## src/rtl/sm_conv_arbiter.sv

```systemverilog
// sm_conv_arbiter: round-robin arbiter sharing one two's-complement to sign-magnitude converter
module sm_conv_arbiter #(
    parameter int N_REQ = 4,
    parameter int WIDTH = 4,
    localparam int IDW = $clog2(N_REQ)
) (
    input  logic                   clk,
    input  logic                   rst,
    input  logic [N_REQ-1:0]       req_valid,
    input  logic [N_REQ*WIDTH-1:0] req_data,
    output logic [N_REQ-1:0]       req_ready,
    output logic                   resp_valid,
    input  logic                   resp_ready,
    output logic [WIDTH-1:0]       resp_data,
    output logic [IDW-1:0]         resp_id,
    output logic                   resp_ovf
);
    typedef enum logic [1:0] {IDLE, CONV, RESP} state_t;
    state_t state_q, state_d;
    logic [IDW-1:0] last_grant_q, last_grant_d, x_id_q, x_id_d, resp_id_q, resp_id_d, win, cand;
    logic [WIDTH-1:0] x_q, x_d, resp_data_q, resp_data_d, neg, conv;
    logic resp_valid_q, resp_valid_d, resp_ovf_q, resp_ovf_d, found, is_min;
    always_comb begin
        found = 1'b0;
        win = last_grant_q;
        cand = last_grant_q;
        for (int k = 1; k <= N_REQ; k++) begin
            cand = IDW'((int'(last_grant_q) + k) % N_REQ);
            if (!found && req_valid[cand]) begin
                found = 1'b1;
                win = cand;
            end
        end
    end
    assign neg = '0 - x_q;
    assign is_min = x_q == {1'b1, {(WIDTH-1){1'b0}}};
    // The most-negative value maps onto 100..0 naturally, since its negation is itself.
    assign conv = x_q[WIDTH-1] ? {1'b1, neg[WIDTH-2:0]} : x_q;
    assign req_ready = (state_q == IDLE && !rst && found) ? N_REQ'(1) << win : '0;
    always_comb begin
        state_d = state_q;
        last_grant_d = last_grant_q;
        x_d = x_q;
        x_id_d = x_id_q;
        resp_valid_d = resp_valid_q;
        resp_data_d = resp_data_q;
        resp_id_d = resp_id_q;
        resp_ovf_d = resp_ovf_q;
        case (state_q)
            IDLE: if (found) begin
                x_d = req_data[int'(win)*WIDTH +: WIDTH];
                x_id_d = win;
                last_grant_d = win;
                state_d = CONV;
            end
            CONV: begin
                resp_data_d = conv;
                resp_id_d = x_id_q;
                resp_ovf_d = is_min;
                resp_valid_d = 1'b1;
                state_d = RESP;
            end
            RESP: if (resp_ready) begin
                resp_valid_d = 1'b0;
                state_d = IDLE;
            end
            default: state_d = IDLE;
        endcase
    end
    always_ff @(posedge clk) begin
        if (rst) begin
            state_q <= IDLE;
            last_grant_q <= IDW'(N_REQ - 1);
            x_q <= '0;
            x_id_q <= '0;
            resp_valid_q <= 1'b0;
            resp_data_q <= '0;
            resp_id_q <= '0;
            resp_ovf_q <= 1'b0;
        end else begin
            state_q <= state_d;
            last_grant_q <= last_grant_d;
            x_q <= x_d;
            x_id_q <= x_id_d;
            resp_valid_q <= resp_valid_d;
            resp_data_q <= resp_data_d;
            resp_id_q <= resp_id_d;
            resp_ovf_q <= resp_ovf_d;
        end
    end
    assign resp_valid = resp_valid_q;
    assign resp_data = resp_data_q;
    assign resp_id = resp_id_q;
    assign resp_ovf = resp_ovf_q;
endmodule

```

## config.mk

```make
export PLATFORM = ihp-sg13g2
export DESIGN_NAME = sm_conv_arbiter
export DESIGN_NICKNAME = d
export VERILOG_FILES = /design/src/rtl/sm_conv_arbiter.sv
export SDC_FILE = /design/constraint.sdc
export NUM_CORES = 1
export LEC_CHECK = 0
export BUFFER_PORTS_ARGS = -buffer_cell sg13g2_buf_2
export CELL_PAD_IN_SITES_DETAIL_PLACEMENT = 1
export CELL_PAD_IN_SITES_GLOBAL_PLACEMENT = 1
export CORE_ASPECT_RATIO = 0.8
export CORE_MARGIN = 25
export CORE_UTILIZATION = 35
export DETAILED_ROUTE_END_ITERATION = 16
export PLACE_DENSITY = 0.77
export SYNTH_ARGS = -nofsm -noshare
export SYNTH_HDL_FRONTEND = slang
export SYNTH_SLANG_ARGS = --single-unit
```

## constraint.sdc

```tcl
create_clock -name clk -period 0.9 [get_ports clk]
set_input_delay 0.09 -clock clk [delete_from_list [all_inputs] [get_ports clk]]
set_output_delay 0.09 -clock clk [all_outputs]
set_load 0.05 [all_outputs]
```

==> summary.txt, run 1 <==
H-tree depth: 2
Total number of tap cells: 0
Share of layout cells above drive strength 1: 29.0%
Number of nets in the layout: 230
Largest net degree at the start of global routing: 9
Drt pass-1 iters: 4
Routed vias: 1,093
Post-synthesis register bit count: 18
Library cell with the highest instance count after synthesis: sg13g2_dfrbpq_1
Master cell of the clock root buffer: sg13g2_buf_4
Largest buffer count on any clock path: 2
Part of the power in registers: 55.2%
Final HPWL DP: 4170 um
Reported net switching power: 0.570 mW
Cell area power density: 832 mW/mm2
Final total negative setup slack: -2.90 ns
Logic gate share of total power: 27.0%
Unrepaired setup endpoints after global routing: yes
Width of the chip: 131 um
Via/cell ratio: 5.28
Critical-path cell list: nand2b_1 > a21o_1 > nand3_1 > buf_2 > inv_2 > nor4_2 > buf_8
Highest Clock Rate: 799 MHz
Post-layout worst setup margin: -0.352 ns
Most common library cells after synthesis: sg13g2_dfrbpq_1, sg13g2_inv_1, sg13g2_o21ai_1
Slowest library cell on the worst path: sg13g2_dfrbpq_2
Number of global-route vias before repair: 1,162
Initial core utilization: 38.0%
Hold-critical path depth: 2
Final routed DRC violation total: 0
Max-slew headroom: 88.2%
Clock transition at the registers of the reported paths: 0.04 ns
Beginning of the worst hold path: resp_ready
Total GRT Usage: 4.61%
Clock period minus final worst setup slack: 1.25 ns
# rows: 16
Placer Congestion: 0.529
Area share of the leading cell type in the synthesized netlist: 47.6%
Worst clock skew: 0.00672 ns
Endpoint of the lowest-slack register-to-register path: x_q[3]
Synthesis Warnings: 1
Outcome: finished, violations left
Number of hold buffers added after CTS: 0
Crit path required time: 0.81 ns
Delay of the slowest cell on the worst path: 0.19 ns
CTS buffer count: 5
Routed len/inst: 24.3 um
Detailed Route Iter0 Violations: 63
Final slew viol count: 0
Die height: 115 um
Wire length of the first global-routing pass: 7690 um
Total clock sinks: 18
Overflow after GRT: 0
Failing checks: negative setup slack
Area contributors post-synth: sg13g2_dfrbpq_1, sg13g2_mux2_1, sg13g2_o21ai_1, sg13g2_inv_1, sg13g2_a21oi_1
Sw frac: 25.2%
Start of the worst register-to-register path: last_grant_q[0]
Type of element capturing the critical path: primary output
Setup slack on the worst flop-to-flop path: -0.29 ns
Detail Route Antenna Nets: 0
TritonCTS clock tree: built
Data arrival at the endpoint of the critical path: 1.16 ns
Area of the placeable core: 0.00488 mm2
Yosys cell types: 23
Post-synthesis cell area: 0.00185 mm2
Antenna violations before repair: 0
Critical path peak fanout: 4
Setup-failing EPs final: 12
Pins over their fanout limit: 0
Area delta synth->final: 46.7%
Skew-Pair Late Insertion Delay: 0.19 ns
Port Buf Inserts: 34
Slew at the pin with the worst max-slew slack: 0.297 ns
Static Leak: 127 nW
Worst Setup Start Kind: flip-flop
I/O pin count: 35
Cells after synthesis: 121
Placement-stage worst setup slack: -0.190 ns
Endpoints failing hold: 0
Clock network fraction of total power: 17.8%
Final-layout fill cell count: 352
Mean area per synthesized cell: 15.3 um2
Routed wire length: 5040 um
Fin crit share: 139%
Path class of the lowest-slack min-delay path: primary input to flip-flop
Worst Reg-to-Reg Cells: 8
Internal Pwr Total: 1.69 mW
Setup Crit Path Kind: flip-flop to primary output
Antenna diodes: 0
Register area share after synthesis: 47.6%
WHS Endpoint: resp_valid
Most used flip-flop cell after synthesis: sg13g2_dfrbpq_1
Max-cap viol count: 0
Die area: 0.0151 mm2
Max VDD drop: 0.00420 V
Largest area contributor in the netlist: sg13g2_dfrbpq_1
==> power by group through the flow <==
stage / Clock [mW] / Combinational [mW] / Sequential [mW]
5_1_grt: 0.441 / 0.662 / 1.26
2_1_floorplan: 0 / 0.295 / 1.30
6_report: 0.403 / 0.611 / 1.25
3_3_place_gp: 0 / 0.517 / 1.25
4_1_cts: 0.408 / 0.577 / 1.25
3_5_place_dp: 0 / 0.543 / 1.26
==> worst max-delay path: cells and delay by family (launching register included) <==
kind / cells / cell delay [ns]
AND/OR/NAND/NOR: 3 / 0.34
buffers and inverters: 3 / 0.30
flip-flops: 1 / 0.19
AO/OA/AOI/OAI: 1 / 0.13
==> cells by family after synthesis <==
kind of cell	synth area share, %
compound gates	14.9
xor+xnor	1.57
buf+inv	7.05
flops	47.6
mux	6.85
other cells	0.391
simple gates	21.7
==> through the flow <==
step                cells  utilization, %  cell area, um2  hold WS (ns)  power (mW)
floorplan             138               -            2020         0.177        1.59
global placement      193            51.2            2500         0.243        1.77
detailed placement    193            51.2            2500         0.250        1.80
CTS                   203            54.5            2660        0.0552        2.24
global route          207            55.8            2720        0.0671        2.36
finish                207            55.8            2720        0.0570        2.26
==> routing by layer <==
layer | global-route usage [%] | vias to the layer above | wire length (um)
Metal3 | 6.97 | 19 | 2160
Metal4 | 0 | 0 | 133
Metal5 | 0 | - | 0
Metal2 | 12.2 | 494 | 2740
Metal1 | - | 580 | -
==> worst max path at each step <==
stage	start	end	slack, ns	cells after the start
2_1_floorplan	last_grant_q[0]	req_ready[2]	-0.24	5
3_3_place_gp	req_valid[1]	x_q[0]	-0.13	7
3_5_place_dp	req_valid[3]	req_ready[2]	-0.19	8
4_1_cts	last_grant_q[0]	req_ready[0]	-0.32	6
5_1_grt	last_grant_q[0]	req_ready[3]	-0.44	7
6_report	last_grant_q[0]	req_ready[3]	-0.35	7
==> layout make-up <==
type / instances / area, um2 / area share, %
clock inverters: 2 / 10.9 / 0.400
repair buffers: 67 / 639 / 23.5
clock buffers: 5 / 72.6 / 2.67
inverters: 16 / 88.9 / 3.27
multi-input cells: 81 / 895 / 32.9
tie cells: 18 / 131 / 4.80
flip-flops and latches: 18 / 884 / 32.5
==> registers in the layout, summed over array words and instances (netlist names) <==
signal and count:
resp_data 4, resp_id 2, resp_ovf 1, state_q 2, last_grant_q 2, x_q 4, x_id_q 2, resp_valid 1
==> repair_timing <==
action	CTS	global route
gates resized for setup	10	9
pin swaps	7	7
setup buffers	3	4
setup endpoints to repair	12	20
endpoints found under the hold margin	0	0
==> layout by cell type, fill, tap and decap left out, drive strengths merged <==
cell and instances:
nand2b 5, or3 1, buf 72, and4 2, nor3 3, nor2b 4
a21oi 9, nand2 10, tiehi 18, inv 18, a221oi 5, a21o 1
dfrbpq 18, nand3 1, xnor2 2, and2 1, nor4 6, o21ai 12
mux2 7, or2 1, nor2 11
Power figures use the tool's default switching activity.
==> inputs of run 2 (changes only) <==
--- a/config.mk
+++ b/config.mk
@@ -8,11 +8,10 @@
 export BUFFER_PORTS_ARGS = -buffer_cell sg13g2_buf_2
 export CELL_PAD_IN_SITES_DETAIL_PLACEMENT = 1
 export CELL_PAD_IN_SITES_GLOBAL_PLACEMENT = 1
-export CORE_ASPECT_RATIO = 0.8
 export CORE_MARGIN = 25
-export CORE_UTILIZATION = 35
+export CORE_UTILIZATION = 39
 export DETAILED_ROUTE_END_ITERATION = 16
-export PLACE_DENSITY = 0.77
+export PLACE_DENSITY = 0.82
 export SYNTH_ARGS = -nofsm -noshare
 export SYNTH_HDL_FRONTEND = slang
 export SYNTH_SLANG_ARGS = --single-unit
==> constraint.sdc (replaced) <==
create_clock -name clk -period 1.2 [get_ports clk]
set_input_delay 0.12 -clock clk [delete_from_list [all_inputs] [get_ports clk]]
set_output_delay 0.12 -clock clk [all_outputs]
set_load 0.05 [all_outputs]
==> run 2 against run 1 <==
  * The flow still finishes with violations (negative setup slack)
  * Cell area decreased by 5.1%
  * Core utilization rose by 3.1 points
  * Combinational power down 30%
  * Count of clock-buffer cells in the layout did not move
  * Sequential share of layout area rose by 1.8 points
  * Register-to-register slack gained 0.23 ns
  * Non-clock buffer count decreased by 14
  * Clock skew barely moved
  * Hold slack better by 0.041 ns
  * Critical endpoint is now req_ready[1]
  * Largest cell class unchanged
  * Largest power group unchanged
==> summary.txt, run 2 (synthesis gave the netlist of run 1 again) <==
Max-slew headroom: 88.9% (+0.77 points)
# rows: 17 (+1)
Total number of tap cells: 0 (unchanged)
Most common library cell in the layout ignoring fill and taps: sg13g2_buf_2
Total power draw: 1.58 mW (-30%)
Cell area power density: 613 mW/mm2 (-26%)
Commonest cells after routing, fill and taps aside: sg13g2_buf_2, sg13g2_tiehi, sg13g2_dfrbpq_1
First element of the critical path: last_grant_q[0]
Area of the placeable core: 0.00438 mm2 (-10%)
Beginning of the worst hold path: resp_ready
Slowest library cell on the worst path: sg13g2_dfrbpq_2
Master cell of the clock root buffer: sg13g2_buf_2
Amount of wire on Metal4 after detailed routing: 73 um (-45%)
Setup-failing EPs final: 9 (-3)
Initial core utilization: 42.3% (+4.3 points)
Detail Route Antenna Nets: 0 (unchanged)
Number of placed cells counting well taps: 175 (-9.3%)
Final-layout fill cell count: 330 (-6.3%)
Final routed DRC violation total: 0 (unchanged)
Die area: 0.0142 mm2 (-6.4%)
Largest delay contributor family on the critical path: simple AND/OR/NAND/NOR gates
Slew at the pin with the worst max-slew slack: 0.278 ns (-0.0192 ns)
Fin crit share: 113%
Pins over their fanout limit: 0 (unchanged)
Number of hold buffers added after CTS: 0 (unchanged)
Width of the chip: 119 um (-9.5%)
Static Leak: 104 nW (-18%)
Clock period minus final worst setup slack: 1.36 ns
Failing checks: negative setup slack
Drt pass-1 iters: 4 (unchanged)
Routed wire length: 4730 um (-6.0%)
Skew-Pair Late Insertion Delay: 0.19 ns (about the same)
Worst Setup Start Kind: flip-flop
Share of layout cells above drive strength 1: 28.0% (-1.0 points)
Port Buf Inserts: 34 (unchanged)
Post-place instance area: 0.00230 mm2 (-7.8%)
Antenna diodes: 0 (unchanged)
Unrepaired setup endpoints after global routing: yes
Final design instance area without fill: 0.00258 mm2 (-5.1%)
Routed len/inst: 24.5 um (+0.82%)
Outcome: finished, violations left
Area delta synth->final: 39.1%
Max VDD drop: 0.00533 V (+27%)
H-tree depth: 2 (unchanged)
Highest Clock Rate: 735 MHz
Number of global-route vias before repair: 1,134 (-2.4%)
Number of nets in the layout: 216 (-6.1%)
Detailed Route Iter0 Violations: 67 (+6.3%)
Worst clock skew: 0.00666 ns (-0.0000573 ns)
CTS buffer count: 5 (unchanged)
Clock transition at the registers of the reported paths: 0.06 ns (+0.02 ns)
Data arrival at the endpoint of the critical path: 1.24 ns (+0.08 ns)
Total clock sinks: 18 (unchanged)
Sum of Metal3 wire segment lengths after detailed routing: 2080 um (-3.7%)
Delay of the slowest cell on the worst path: 0.21 ns (+0.02 ns)
Placer Congestion: 0.509 (-3.8%)
Max-cap viol count: 0 (unchanged)
Type of element capturing the critical path: primary output
I/O pin count: 35 (unchanged)
Endpoints failing hold: 0 (unchanged)
Die height: 119 um (+3.3%)
Buffer and inverter count on the worst path: 3 (unchanged)
Critical-path cell list: nand2b_1 > a21o_1 > nand3_1 > buf_4 > inv_2 > nor4_2 > buf_8
Antenna violations before repair: 0 (unchanged)
Post-layout worst setup margin: -0.160 ns (+0.192 ns)
Via/cell ratio: 5.35 (+1.4%)
Worst Hold Slack: 0.0978 ns (+0.0408 ns)
Final HPWL DP: 3560 um (-15%)
Post-route Metal2 wirelength: 2580 um (-5.9%)
Wire length of the first global-routing pass: 7010 um (-8.8%)
Setup Crit Path Kind: flip-flop to primary output
TritonCTS clock tree: built
Start of the worst register-to-register path: last_grant_q[0]
Final slew viol count: 0 (unchanged)
Final total negative setup slack: -0.685 ns (+2.22 ns)
Crit path required time: 1.08 ns (+0.27 ns)
Overflow after GRT: 0 (unchanged)
Total GRT Usage: 4.63% (+0.017 points)
Critical path peak fanout: 5 (+1)
Final standard cell count with taps included and fillers excluded: 193 (-6.8%)
Routed vias: 1,033 (-5.5%)
Path class of the lowest-slack min-delay path: primary input to flip-flop
Largest net degree at the start of global routing: 9 (unchanged)
Largest buffer count on any clock path: 2 (unchanged)
run 2: timing repair:
action	CTS	global route
gates resized for setup	16	10
hold endpoints to repair	0	0
endpoints found under the setup margin	8	10
setup buffers	8	5
pin swaps	6	7
run 2: stage by stage:
stage	setup WS (ns)	utilization, %
CTS	-0.119	57.6
global placement	0.0270	52.6
finish	-0.160	58.9
floorplan	-0.276	-
global route	-0.282	58.9
detailed placement	-0.0494	52.6
run 2: cell type report:
type                            count  area [um2]  share of cell area (%)
Timing Repair Buffer               53         532                    20.6
Multi-Input combinational cell     81         887                    34.4
Inverter                           16        90.7                    3.52
Tie cell                           18         131                    5.06
Clock inverter                      2        10.9                   0.422
Sequential cell                    18         884                    34.2
Clock buffer                        5        45.4                    1.76
run 2: final timing paths:
| path | to | slack, ns | depth (start not counted) |
|---|---|---|---|
| setup / recovery | req_ready[1] | -0.16 | 7 |
| hold reg to reg | resp_id[1] | 0.30 | 2 |
| setup reg to reg | last_grant_q[1] | -0.06 | 9 |
| hold / removal | resp_valid | 0.1 | 2 |
run 2: power by group:
part	total, mW	switching [mW]	internal (mW)
clock network	0.217	0.129	0.0878
logic	0.429	0.235	0.194
registers	0.937	0.0403	0.897
run 2: worst register-to-register path, stage by stage (launching register included):
cell	delay [ns]
sg13g2_dfrbpq_2	0.22
sg13g2_nand2b_1	0.10
sg13g2_buf_2	0.09
sg13g2_o21ai_1	0.05
sg13g2_o21ai_1	0.16
sg13g2_buf_2	0.15
sg13g2_buf_1	0.10
sg13g2_nor2_2	0.08
sg13g2_buf_1	0.09
sg13g2_o21ai_1	0.10
run 2: per-layer routing:
metal,global-route usage (%),up-vias,share of wire [%]
Metal1,-,550,-
Metal2,11.3,469,54
Metal3,7.60,14,44
Metal4,0,0,1.5
Metal5,0,-,0
==> inputs of run 3 (changes only) <==
--- a/config.mk
+++ b/config.mk
@@ -5,11 +5,13 @@
 export SDC_FILE = /design/constraint.sdc
 export NUM_CORES = 1
 export LEC_CHECK = 0
+export ABC_AREA = 1
 export BUFFER_PORTS_ARGS = -buffer_cell sg13g2_buf_2
 export CELL_PAD_IN_SITES_DETAIL_PLACEMENT = 1
 export CELL_PAD_IN_SITES_GLOBAL_PLACEMENT = 1
+export CORE_ASPECT_RATIO = 0.8
 export CORE_MARGIN = 25
-export CORE_UTILIZATION = 39
+export CORE_UTILIZATION = 40
 export DETAILED_ROUTE_END_ITERATION = 16
 export PLACE_DENSITY = 0.82
 export SYNTH_ARGS = -nofsm -noshare
==> run 3 against run 2 <==
  * The flow still finishes with violations (negative setup slack)
  * Power rose to 2.6 times the previous value
  * Clock power is 48% higher
  * Worst setup slack worse by 0.26 ns
  * Cell area increased by 20%
  * Critical path type is now flip-flop to flip-flop
  * Largest power group is now combinational logic
==> summary.txt, run 3 <==
Sum of Metal3 wire segment lengths after detailed routing: 2660 um (+28%)
Unrepaired setup endpoints after global routing: yes
Clock network fraction of total power: 7.9% (-5.8 points)
Setup-failing EPs final: 12 (+3)
I/O pin count: 35 (unchanged)
Clock transition at the registers of the reported paths: 0.04 ns (-0.02 ns)
Outcome: finished, violations left
Critical path peak fanout: 8 (+3)
Mean area per synthesized cell: 13.5 um2 (-12%)
Setup Crit Path Kind: flip-flop to flip-flop
Final routed DRC violation total: 0 (unchanged)
Path class of the lowest-slack min-delay path: primary input to flip-flop
Worst Reg-to-Reg Cells: 16 (+7)
Clock period minus final worst setup slack: 1.62 ns (+0.262 ns)
Highest Clock Rate: 616 MHz (-16%)
Port Buf Inserts: 34 (unchanged)
Setup slack on the worst flop-to-flop path: -0.42 ns (-0.36 ns)
Endpoints failing hold: 0 (unchanged)
Final total negative setup slack: -3.62 ns (-2.93 ns)
TritonCTS clock tree: built
Post-route Metal2 wirelength: 3240 um (+26%)
WHS Endpoint: state_q[1]
Number of global-route vias before repair: 1,477 (+30%)
Initial core utilization: 43.6% (+1.3 points)
Max-cap viol count: 0 (unchanged)
Die height: 115 um (-3.0%)
Slew at the pin with the worst max-slew slack: 0.174 ns (-0.103 ns)
Delay of the slowest cell on the worst path: 0.27 ns (+0.06 ns)
Area contributors post-synth: sg13g2_dfrbpq_1, sg13g2_nand2_1, sg13g2_a21oi_1, sg13g2_nand3_1, sg13g2_nor2b_1
Area of the placeable core: 0.00491 mm2 (+12%)
Total GRT Usage: 5.30% (+0.67 points)
Internal Pwr Total: 2.39 mW (+100%)
Amount of wire on Metal4 after detailed routing: 252 um (+250%)
Library cell with the highest instance count after synthesis: sg13g2_nand2_1
Commonest cells after routing, fill and taps aside: sg13g2_buf_2, sg13g2_buf_1, sg13g2_nand2_1
Final HPWL DP: 4420 um (+24%)
Skew-Pair Late Insertion Delay: 0.19 ns (about the same)
Post-layout worst setup margin: -0.422 ns (-0.262 ns)
Largest area contributor in the netlist: sg13g2_dfrbpq_1
Antenna violations before repair: 0 (unchanged)
Wire length of the first global-routing pass: 9160 um (+31%)
Highest routing layer actually used: Metal4
Cell area power density: 1310 mW/mm2 (+110%)
CTS buffer count: 5 (unchanged)
Fin crit share: 135% (+22 points)
Static Leak: 100 nW (-3.8%)
Post-synthesis register bit count: 18 (unchanged)
Share of layout cells above drive strength 1: 34.6% (+6.6 points)
Hold-critical path depth: 2 (unchanged)
Register area share after synthesis: 41.2% (-6.4 points)
Sw frac: 41.0% (+15 points)
Most used flip-flop cell after synthesis: sg13g2_dfrbpq_1
Drt pass-1 iters: 4 (unchanged)
Antenna diodes: 0 (unchanged)
Max VDD drop: 0.0133 V (+150%)
Critical-path cell list: inv_8 > nand2_2 > nand2_2 > nor2_2 > buf_1 > inv_2 > a21oi_2 > xnor2_1 > buf_2 > nor2_2 > buf_2 > buf_8 > nand2_2 > nand3_1 > nor2b_1 > nor2b_1
Area share of the leading cell type in the synthesized netlist: 41.2% (-6.4 points)
Start of the worst register-to-register path: last_grant_q[0]
Die area: 0.0152 mm2 (+7.5%)
Detailed Route Iter0 Violations: 64 (-4.5%)
Final-layout fill cell count: 369 (+12%)
Cell repeated most along the worst path: sg13g2_nand2_2
Type of element capturing the critical path: flip-flop
Worst Setup Start Kind: flip-flop
Final slew viol count: 0 (unchanged)
Total clock sinks: 18 (unchanged)
Via/cell ratio: 5.28 (-1.4%)
Synthesis Warnings: 1 (unchanged)
Pins over their fanout limit: 0 (unchanged)
Routed vias: 1,372 (+33%)
Worst clock skew: 0.00698 ns (+0.000327 ns)
Data arrival at the endpoint of the critical path: 1.70 ns (+0.46 ns)
Cells after synthesis: 159 (+31%)
First element of the critical path: last_grant_q[0]
Overflow after GRT: 0 (unchanged)
Routed len/inst: 23.7 um (-3.5%)
H-tree depth: 2 (unchanged)
Master cell of the clock root buffer: sg13g2_buf_4
Failing checks: negative setup slack
Number of nets in the layout: 282 (+31%)
Logic gate share of total power: 63.3% (+36 points)
Crit path required time: 1.28 ns (+0.20 ns)
# rows: 16 (-1)
Endpoint of the lowest-slack register-to-register path: x_q[3]
Beginning of the worst hold path: rst
Reported net switching power: 1.66 mW (+310%)
Largest net degree at the start of global routing: 9 (unchanged)
Routed wire length: 6150 um (+30%)
Detail Route Antenna Nets: 0 (unchanged)
Width of the chip: 132 um (+11%)
Post-synthesis cell area: 0.00214 mm2 (+15%)
Placer Congestion: 0.539 (+5.9%)
Total number of tap cells: 0 (unchanged)
Max-slew headroom: 93.0% (+4.1 points)
Largest buffer count on any clock path: 2 (unchanged)
Slowest library cell on the worst path: sg13g2_dfrbpq_2
Most common library cells after synthesis: sg13g2_nand2_1, sg13g2_a21oi_1, sg13g2_dfrbpq_1
Placement-stage worst setup slack: -0.249 ns (-0.200 ns)
Most common library cell in the layout ignoring fill and taps: sg13g2_buf_2
Area delta synth->final: 44.8%
Yosys cell types: 27 (+17%)
Part of the power in registers: 28.8% (-30 points)
==> run 3: final cells by class <==
cell class	instances	area, um2	share of cell area (%)
Clock buffer	6	79.8	2.57
Inverter	17	109	3.51
Multi-Input combinational cell	119	1140	36.7
Tie cell	18	131	4.21
Clock inverter	2	10.9	0.351
Timing Repair Buffer	80	748	24.1
Sequential cell	18	885	28.6
==> run 3: through the flow <==
step / instances / power [mW] / util, % / instance area, um2 / hold slack [ns]
after floorplan: 176 / 2.46 / - / 2300 / 0.199
after global placement: 235 / 2.97 / 56.1 / 2750 / 0.267
after detailed placement: 235 / 3.05 / 56.1 / 2750 / 0.274
after CTS: 256 / 3.75 / 61.8 / 3030 / 0.0746
after global routing: 260 / 4.34 / 63.2 / 3100 / 0.0691
final: 260 / 4.05 / 63.2 / 3100 / 0.0745
==> run 3: power groups by stage <==
| stage | sequential (mW) | combinational [mW] | clock [mW] |
|---|---|---|---|
| finish | 1.17 | 2.56 | 0.322 |
| global route | 1.18 | 2.80 | 0.354 |
| CTS | 1.17 | 2.26 | 0.325 |
| detailed placement | 1.18 | 1.88 | 0 |
| global placement | 1.17 | 1.80 | 0 |
| floorplan | 1.24 | 1.22 | 0 |
==> run 3: worst max path at each step <==
stage                   end  depth (start not counted)
2_1_floorplan        x_q[1]                         12
3_3_place_gp         x_q[0]                         10
3_5_place_dp         x_q[3]                         14
4_1_cts        req_ready[2]                         12
5_1_grt              x_q[3]                         16
6_report             x_q[3]                         16
==> run 3: worst max-delay path: cells and delay by family, from the launching register on <==
| family | cells | cell delay [ns] |
|---|---|---|
| AOI/OAI and AO/OA | 1 | 0.10 |
| xor gates and xnor gates | 1 | 0.12 |
| buffers and inverters | 6 | 0.48 |
| DFF | 1 | 0.27 |
| and+or+nand+nor | 8 | 0.54 |
==> run 3: what timing repair did <==
item / in CTS / in global routing
resized for setup: 20 / 10
setup endpoints to repair: 12 / 12
pin swaps: 8 / 12
hold buffers: 0 / 0
setup buffers: 15 / 6
==> run 3: logic make-up (layout without fill, tap and decap cells) <==
| logic type | Yosys count | in the layout | synth area share (%) |
|---|---|---|---|
| AO/OA/AOI/OAI | 26 | 26 | 11.6 |
| XOR/XNOR | 5 | 5 | 3.39 |
| buffers and inverters | 21 | 105 | 8.56 |
| flip-flops | 18 | 18 | 41.2 |
| other | 1 | 18 | 0.339 |
| AND/OR/NAND/NOR | 88 | 88 | 34.9 |
==> run 3: routing by layer <==
layer	vias up	track usage (%)
Metal1	708	-
Metal2	628	13.0
Metal3	36	8.51
Metal4	0	0.176
Metal5	-	0
